**config.mk**
```make
export PLATFORM = asap7
export DESIGN_NAME = tblights_monitor
export DESIGN_NICKNAME = d
export VERILOG_FILES = /design/src/rtl/tblights_pkg.sv /design/src/rtl/tblights_classify.sv /design/src/rtl/tblights_monitor.sv
export SDC_FILE = /design/constraint.sdc
export NUM_CORES = 1
export LEC_CHECK = 0
export BUFFER_PORTS_ARGS = -buffer_cell BUFx2_ASAP7_75t_R
export CAP_MARGIN = 40
export CORE_ASPECT_RATIO = 0.75
export CORE_MARGIN = 3
export CORE_UTILIZATION = 57
export CORNER = TC
export CTS_BUF_LIST = BUFx2_ASAP7_75t_R BUFx4_ASAP7_75t_R BUFx8_ASAP7_75t_R
export DETAILED_ROUTE_END_ITERATION = 7
export PLACE_DENSITY_LB_ADDON = 0.05
export SLEW_MARGIN = 20
export SYNTH_ARGS = -nofsm -noshare
export SYNTH_HDL_FRONTEND = slang
export SYNTH_SLANG_ARGS = --single-unit
```
**constraint.sdc**
```tcl
# times in ps, capacitances in fF
create_clock -name clk -period 425 [get_ports clk]
set_input_delay 42.5 -clock clk [delete_from_list [all_inputs] [get_ports clk]]
set_output_delay 42.5 -clock clk [all_outputs]
set_load 5 [all_outputs]
```
**src/rtl/tblights_pkg.sv**
```systemverilog
// tblights_pkg: shared pattern codes, mode codes and transition rules for TBlights and its monitor.
package tblights_pkg;

    typedef enum logic [3:0] {IDLE, L1, L2, L3, R1, R2, R3, LR3, UNK, ILL} state_t;

    localparam logic [1:0] MODE_IDLE   = 2'b00;
    localparam logic [1:0] MODE_LEFT   = 2'b01;
    localparam logic [1:0] MODE_RIGHT  = 2'b10;
    localparam logic [1:0] MODE_HAZARD = 2'b11;

    // Bit order {LC,LB,LA,RA,RB,RC}
    localparam logic [5:0] PAT_IDLE = 6'b000000;
    localparam logic [5:0] PAT_L1   = 6'b001000;
    localparam logic [5:0] PAT_L2   = 6'b011000;
    localparam logic [5:0] PAT_L3   = 6'b111000;
    localparam logic [5:0] PAT_R1   = 6'b000100;
    localparam logic [5:0] PAT_R2   = 6'b000110;
    localparam logic [5:0] PAT_R3   = 6'b000111;
    localparam logic [5:0] PAT_LR3  = 6'b111111;

    function automatic logic legal_step(input state_t cur, input state_t nxt);
        case (cur)
            IDLE:    return nxt inside {IDLE, L1, R1, LR3};
            L1:      return nxt inside {L2, LR3};
            L2:      return nxt inside {L3, LR3};
            R1:      return nxt inside {R2, LR3};
            R2:      return nxt inside {R3, LR3};
            L3, R3, LR3: return nxt == IDLE;
            UNK:     return nxt != ILL;
            default: return 1'b0;
        endcase
    endfunction

    function automatic logic [1:0] mode_of(input state_t s);
        return (s inside {L1, L2, L3}) ? MODE_LEFT :
               (s inside {R1, R2, R3}) ? MODE_RIGHT :
               (s == LR3)              ? MODE_HAZARD : MODE_IDLE;
    endfunction

    function automatic logic [1:0] phase_of(input state_t s);
        return (s inside {L1, R1})      ? 2'd1 :
               (s inside {L2, R2})      ? 2'd2 :
               (s inside {L3, R3, LR3}) ? 2'd3 : 2'd0;
    endfunction

endpackage

```
**src/rtl/tblights_classify.sv**
```systemverilog
// tblights_classify: maps the six lamp lines to a pattern code, ILL for anything unrecognised.
module tblights_classify
    import tblights_pkg::*;
(
    input  logic [5:0] lamps,
    output state_t     pat
);

    always_comb begin
        pat = (lamps == PAT_IDLE) ? IDLE :
              (lamps == PAT_L1)   ? L1 :
              (lamps == PAT_L2)   ? L2 :
              (lamps == PAT_L3)   ? L3 :
              (lamps == PAT_R1)   ? R1 :
              (lamps == PAT_R2)   ? R2 :
              (lamps == PAT_R3)   ? R3 :
              (lamps == PAT_LR3)  ? LR3 : ILL;
    end

endmodule

```
**src/rtl/tblights_monitor.sv**
```systemverilog
// tblights_monitor: tracks Thunderbird lamp patterns, reports mode/phase and flags illegal patterns or steps.
module tblights_monitor
    import tblights_pkg::*;
#(
    parameter int ERR_W = 8
) (
    input  logic             clk,
    input  logic             clear,
    input  logic             LA,
    input  logic             LB,
    input  logic             LC,
    input  logic             RA,
    input  logic             RB,
    input  logic             RC,
    output logic [1:0]       mode,
    output logic [1:0]       phase,
    output logic             seq_done,
    output logic             err,
    output logic [ERR_W-1:0] err_count
);

    state_t           pat, state_q, state_d;
    logic [1:0]       mode_q, mode_d, phase_q, phase_d;
    logic             seq_done_q, seq_done_d, err_q, err_d;
    logic [ERR_W-1:0] err_count_q, err_count_d;

    tblights_classify u_classify (
        .lamps ({LC, LB, LA, RA, RB, RC}),
        .pat   (pat)
    );

    // An illegal step between legal patterns still adopts the new pattern, so one glitch costs one error.
    always_comb begin
        err_d       = (pat == ILL) || !legal_step(state_q, pat);
        state_d     = (pat == ILL) ? UNK : pat;
        seq_done_d  = !err_d && (pat == IDLE) && (state_q inside {L3, R3, LR3});
        mode_d      = (pat == ILL) ? mode_q : mode_of(pat);
        phase_d     = (pat == ILL) ? phase_q : phase_of(pat);
        err_count_d = (err_d && err_count_q != '1) ? err_count_q + ERR_W'(1) : err_count_q;
    end

    always_ff @(posedge clk or negedge clear) begin
        if (!clear) begin
            state_q     <= IDLE;
            mode_q      <= MODE_IDLE;
            phase_q     <= 2'd0;
            seq_done_q  <= 1'b0;
            err_q       <= 1'b0;
            err_count_q <= '0;
        end else begin
            state_q     <= state_d;
            mode_q      <= mode_d;
            phase_q     <= phase_d;
            seq_done_q  <= seq_done_d;
            err_q       <= err_d;
            err_count_q <= err_count_d;
        end
    end

    assign mode      = mode_q;
    assign phase     = phase_q;
    assign seq_done  = seq_done_q;
    assign err       = err_q;
    assign err_count = err_count_q;

endmodule

```
* Word level (Yosys, flattened, before mapping) *
Index checks and enable logic that the tools add are counted.

cells by class
  add/sub/neg operators = 1
  $mul = 0
  div/mod/pow operators = 0
  order comparisons = 0
  equal/unequal tests = 25
  shift-type cells = 0
  multiplexer cells = 16
  bitwise gates (word level) = 0
  reductions and logical operators = 21

operators by type and width
  kind                                                                   count
  4-bit 2-to-1 mux                                                       9
  4-bit by 3-bit equality test with 1-bit output, second input constant  8
  6-bit by 3-bit equality test with 1-bit output, second input constant  3
  4-bit by 2-bit equality test with 1-bit output, second input constant  4
  6-bit equality test, second input constant                             2
  2-bit 2-to-1 mux                                                       6
  2-bit nonzero test                                                     6
  3-bit nonzero test                                                     4
  8-bit by 1-bit adder with 8-bit output, second input constant          1
  4-bit by 1-bit equality test with 1-bit output, second input constant  2
  4-bit equality test, second input constant                             2
  4-bit zero test                                                        2
  8-bit != test, second input constant                                   1
  1-bit one-hot mux with 7 select lines                                  1
  6-bit by 4-bit equality test with 1-bit output, second input constant  1
  6-bit by 5-bit equality test with 1-bit output, second input constant  1
  6-bit zero test                                                        1
  4-bit != test, second input constant                                   1
  4-bit nonzero test                                                     1
  1-bit logical AND                                                      3
  3-bit OR reduction                                                     1
  1-bit zero test                                                        2
  1-bit logical OR                                                       1

word-level totals
  register bits = 18
  bits in latches = 0
  RAM bits = 0
  ROM bits = 0
  logic and storage cells = 69
  memories kept = 0

* Depth between registers and ports, before layout *
Gate-level depths: netlist (run 1).

  word-level depth = 17
  depth in mapped cells = 8
  depth with buffers taken out = 6

* Hierarchy *
Synthesis (run 1) repeated with hierarchy kept, for this count alone.

second synthesis, totals
  cell total of the unflattened synthesis = 118
  area, all modules = 16.563 um^2

by module, submodules not included
  module             times used  cells an instance  area an instance (um^2)
  tblights_monitor   1           95                 14.128
  tblights_classify  1           23                 2.435

* Worst setup path after synthesis (run 1) *
OpenSTA, ideal clock, no wires.

  kind = register to register
  start point = register err_count_q[1] (netlist: err_count[1])
  end point = register err_count_q[2] (netlist: err_count[2])
  library setup time = 18.9 ps
  arrival time = 267.3 ps
  required time = 406.1 ps
  setup slack = 138.8 ps
  stages on the path, launching flop included = 7
  buffers on the path = 0
  period minus slack after synthesis = 286.2 ps
  cell sequence = DFFASRHQNx1 -> OR4x1 -> OR4x1 -> OR2x2 -> AND5x1 -> AND2x2 -> XNOR2x2

on the way
  word-level cells in the longest chain between the ends = 2
  elaborated cells between the ends (all ways) = 3
  those cells by class = add/sub: 1; eq/ne: 1; reduce/logical: 1

ends and longest elaborated chain
  item                                                                            RTL line                text
  start: declaration                                                              tblights_monitor.sv:25  logic [ERR_W-1:0] err_count_q, err_count_d;
  start signal: assignment                                                        tblights_monitor.sv:56  err_count_q <= err_count_d;
  branches (longest 2 deep; another with 8-bit by 1-bit adder with 8-bit output)  -

Parallel ways; which one is timed is not known.
A chain may end at the register's enable or synchronous reset.

* Worst setup path after layout (run 1) *
  start point = register err_count_q[1] (netlist: err_count[1])
  end point = register err_count_q[3] (netlist: err_count[3])

Same word-level chain as after synthesis.

==> results of run 1 <==
[layer usage]
layer | vias up | track usage
M1 | 492 | -
M2 | 705 | 0.0681
M3 | 85 | 0.0581
M4 | 17 | 0.0209
M5 | 0 | 0.0126
M6 | 0 | 0
M7 | - | 0
[where the power goes]
group / total [mW] / internal [mW] / switching, mW
registers: 0.0745 / 0.0611 / 0.0135
logic: 0.0900 / 0.0392 / 0.0508
clock network: 0.0303 / 0.0151 / 0.0151
[metrics by stage]
step,area (µm²),worst slack (ps),power [mW]
after global placement,20.4,120,0.165
after detailed placement,20.4,115,0.166
final,20.9,116,0.195
after floorplan,18.7,139,0.146
after CTS,20.8,118,0.197
after global routing,20.9,111,0.202
[worst max path at each step]
| stage | endpoint |
|---|---|
| finish | err_count[3] |
| CTS | err_count[3] |
| detailed placement | err_count[1] |
| floorplan | err_count[2] |
| global route | err_count[3] |
| global placement | err_count[1] |
[critical path, stage by stage (launching register included)]
cell	delay (ps)
DFFASRHQNx1	81
OR4x1	53
OR4x1	46
OR2x2	32
AND5x1	31
AND3x1	21
XNOR2x2	30
[flip-flops by register name, indices dropped and copies added, names as in the netlist]
name	flops
mode	2
state_q	4
err	1
phase	2
seq_done	1
err_count	8
[cells by family (layout without fill, tap and decap cells)]
group,Yosys count,in the layout,synth area share
other,1,18,0.00243
xor gates and xnor gates,8,8,0.0746
AOI/OAI and AO/OA,27,27,0.178
DFF,18,18,0.380
and+or+nand+nor,43,43,0.252
buffers and inverters,34,53,0.113
[layout by cell type, fill, tap and decap left out]
cell / netlist / layout
XNOR2x1: 4 / 4
AND5x1: 3 / 3
DFFASRHQNx1: 18 / 18
XNOR2x2: 4 / 4
OA21x2: 5 / 5
NAND3x1: 1 / 1
AND4x1: 6 / 6
AOI211x1: 1 / 1
AND3x1: 12 / 12
OAI21x1: 2 / 2
AND2x2: 6 / 6
BUFx8: 0 / 1
AO22x1: 2 / 2
BUFx2: 0 / 25
AOI22x1: 3 / 3
AO21x1: 8 / 8
OA31x2: 1 / 1
NOR3x2: 2 / 2
AND2x4: 1 / 1
OA211x2: 2 / 2
NOR2x1: 2 / 2
INVx1: 27 / 27
AO221x1: 1 / 1
NAND2x1: 3 / 3
OR2x2: 1 / 1
AO32x1: 1 / 1
OR4x1: 2 / 2
OR5x1: 1 / 1
OR3x1: 3 / 3
AO222x2: 1 / 1
TIEHIx1: 1 / 18
[final cells by class]
class                   instances  area share
repair buffers                 22      0.0769
well taps                      34      0.0475
multi-input cells              78       0.435
clock buffers                   4      0.0189
tie cells                      18      0.0377
flip-flops and latches         18       0.327
inverters                      27      0.0566
==> results.txt, run 1 <==
status: finished, final reports clean
Total GRT Usage: 0.0325
pin count of the biggest net entering global routing: 19
area taken by multi-input logic gates: 9.08 µm²
Critical R2R Capture: err_count[3]
Layout Cells excl Fill: 201
Setup violations, final: 0
WL M3: 159 µm
gate count of the mapped netlist: 131
synthesized area: 18.0 µm²
share of cells above drive strength 1: 0.293
DRC violations left: 0
Num CTS Buffers: 3
layout net count: 176
vias: 1299
M2 Wirelength: 127 µm
Initial DRC Count: 17
crit end category: register
DP Wirelength: 287 µm
Diodes inserted: 0
post-synth top area share: 0.380
vias in the first global route: 1201
Sink Count: 18
wirelength, routed: 356 µm
worst hold slack: 14.9 ps
GP Congestion: 0.504
Tmin final: 309 ps
Synth area leader: DFFASRHQNx1
Critical Path AT: 341 ps
fillers: 164
Final Skew: 3.30 ps
Top FF cell, synth: DFFASRHQNx1
flop-to-flop setup slack: 116 ps
FF+latch count, synth: 18
maxcap violations: 0
placed insts: 196
row count: 17
vias per cell: 6.46
uppermost layer routed: M5
Post-synth top cells: 27 x INVx1, 18 x DFFASRHQNx1, 12 x AND3x1
sequential-to-total area share from yosys stat: 0.380
Area growth syn-to-layout: 16.1%
total gr overflow: 0
most numerous cell in the Yosys netlist: INVx1
Port Buf Inserts: 21
post_cts resized: 0
Synth warnings: 1
clock tree from TritonCTS: built
Leak: 14.3 nW
Avg Inst Size Synth: 0.137 µm²
Worst slew margin: 0.761
Worst Setup SP: err_count[1]
Setup Total Neg Slack: 0 ps
Worst-path clk slew: 30 ps
Worst Tran Pin Value: 76.3 ps
num ports: 22
top cells by area, synth: DFFASRHQNx1 38%, INVx1 6.6%, AND3x1 5.8%
M4 Wirelength: 46 µm
H-Tree Depth: 1
Die Span X: 12.5 µm
P per Cell Area: 9340 mW/mm²
crit path launch type: register
RSZ-0062 raised after global routing: false
CTS root buf: BUFx2
CP Class: reg -> reg
Max FO, Critical Path: 5
synth unique cells: 31
max-slew violations: 0
highest clock rate: 3240 MHz
Core Area: 29.5 µm²
Fin. Hold Viols: 0
Die Y-Extent: 10.9 µm
DRT Pass-1 Iters: 4
register area: 6.82 µm²
Final ANT Viol Nets: 0
Post-synth ARST share: 1.00
Hold Buf Count CTS: 0
final period utilization: 0.726
DR WL/cell: 1.77 µm
Clock Latency Late Sink: 45 ps
Post-Route Utilization: 0.707
Setup Buffers After CTS: 0
worst vdd ir: 1.63 mV
global-route wire length before repair: 579 µm
HP Class: in -> async
FF-to-FF path depth: 6
Worst Path Required: 457 ps
Clock Path Buffers: 2
Die ar.: 136 µm²
R2R Path Start: err_count[1]
Initial Util: 0.609
No activity file was read; power rests on OpenSTA's default activity.
==> run 2: changes to the inputs <==
==> constraint.sdc (replaced) <==
# times in ps, capacitances in fF
create_clock -name clk -period 290 [get_ports clk]
set_input_delay 29 -clock clk [delete_from_list [all_inputs] [get_ports clk]]
set_output_delay 29 -clock clk [all_outputs]
set_load 5 [all_outputs]
==> run 2 against run 1 <==
Compared with the run above: sequential power increased by 38%; power up 56%; critical path depth stayed put; sequential cell count unchanged; setup slack worse by 100 ps; register-to-register slack got worse by 100 ps; worst hold slack worse by 14 ps; largest cell class unchanged; largest power group unchanged.
==> results.txt, run 2 (synthesis gave the netlist of run 1 again) <==
status: finished, final reports clean
Die ar.: 136 µm²
Area growth syn-to-layout: 20.9%
Die Span X: 12.5 µm
Design Power: 304 µW
Critical Path AT: 311 ps
Clock Path Buffers: 2
Num CTS Buffers: 3
Worst Setup SP: err_count[2]
Die Y-Extent: 10.9 µm
final period utilization: 0.959
Port Buf Inserts: 21
maxcap violations: 0
wirelength, routed: 370 µm
max-slew violations: 0
CTS root buf: BUFx2
crit end category: register
crit path launch type: register
clock power share: 0.148
Total GRT Usage: 0.0327
most frequent cells in the layout: 27 x INVx1, 25 x BUFx2, 18 x DFFASRHQNx1, 18 x TIEHIx1, 12 x AND3x1
area taken by multi-input logic gates: 9.08 µm²
Setup violations, final: 0
P_sw: 121 µW
Tmin final: 278 ps
HP Class: in -> async
register area: 6.82 µm²
clock tree from TritonCTS: built
Leak: 15.8 nW
DR WL/cell: 1.75 µm
RSZ-0062 raised after global routing: false
global-route wire length before repair: 580 µm
DRC violations left: 0
vias per cell: 6.31
Buf/Inv on CP: 0
GP Congestion: 0.503
P per Cell Area: 14000 mW/mm²
worst vdd ir: 2.42 mV
pin count of the biggest net entering global routing: 19
Worst path max stage delay: 66 ps
max reg flops: 8
total gr overflow: 0
logic gate share of total power: 0.513
Initial Util: 0.609
Worst-path clk slew: 30 ps
fillers: 159
Worst Tran Pin Value: 78.7 ps
layout net count: 186
R2R Path Start: err_count[2]
row count: 17
Fin. Hold Viols: 0
Max FO, Critical Path: 3
slowest cell on the critical path: DFFASRHQNx1
post_cts resized: 0
CP Class: reg -> reg
Core Area: 29.5 µm²
share of cells above drive strength 1: 0.333
largest delay contributor family on the critical path: simple AND/OR/NAND/NOR gates
P_int: 183 µW
worst hold slack: 0.638 ps
Diodes inserted: 0
Clock Latency Late Sink: 46 ps
Switching Fraction: 0.397
vias in the first global route: 1118
H-Tree Depth: 1
DRT Pass-1 Iters: 3
Seq pwr share: 0.339
Sink Count: 18
Worst slew margin: 0.754
Final ANT Viol Nets: 0
DP Wirelength: 296 µm
highest clock rate: 3600 MHz
Worst Path Required: 323 ps
Initial DRC Count: 38
most frequent CP cell: OR4x1
commonest non-fill, non-tap cell in the layout: INVx1
Post-Route Utilization: 0.737
vias: 1332
Final Skew: 3.95 ps
num ports: 22
Setup Total Neg Slack: 0 ps
CP cell instances: OR4x1 > OR4x1 > OR2x2 > AND5x1 > AND2x2 > XNOR2x2
[run 2: power groups by stage]
stage / Combinational [mW] / Sequential, mW / Clock (mW)
after floorplan: 0.105 / 0.109 / 0
final: 0.156 / 0.103 / 0.0451
after global routing: 0.164 / 0.104 / 0.0477
after detailed placement: 0.152 / 0.105 / 0
after CTS: 0.153 / 0.103 / 0.0452
after global placement: 0.151 / 0.105 / 0
[run 2: routing by layer]
metal	vias to the layer above	global-route usage	wire length, µm
M7	-	0	0
M6	0	0	0
M5	0	0.0111	20
M4	17	0.0209	51
M3	91	0.0546	168
M2	714	0.0747	130
M1	510	-	-
[run 2: area by class of cell]
cell class              instances  share of cell area
flip-flops and latches         18               0.314
repair buffers                 32               0.114
inverters                      27              0.0543
clock buffers                   4              0.0181
tie cells                      18              0.0362
well taps                      34              0.0456
multi-input cells              78               0.418
[run 2: repair_timing]
item,in CTS,in global routing
endpoints found under the hold margin,18,0
setup endpoints to repair,0,2
hold buffers,1,0
setup buffers,0,4
[run 2: worst register-to-register path, stage delays in order (launching register included)]
cell,delay [ps]
DFFASRHQNx1,66
OR4x1,48
OR4x1,44
OR2x2,28
AND5x1,29
AND2x2,21
XNOR2x2,29
[run 2: metrics by stage]
stage	instance area, µm²	cells	worst slack [ps]
after floorplan	18.7	148	3.83
after global placement	20.9	202	4.59
after detailed placement	20.9	202	1.25
after CTS	21.4	207	2.53
after global routing	21.7	211	2.05
final	21.7	211	11.9
[run 2: worst paths after layout]
path / end / slack [ps] / depth (start not counted)
max in group asynchronous: seq_done / 265 / 2
worst min register to register: err_count[7] / 62 / 1
worst max-delay path: err_count[2] / 12 / 6
min in group clk: phase[0] / 21 / 2
worst max register to register: err_count[2] / 12 / 6
worst min-delay path: err_count[1] / 0.6 / 2
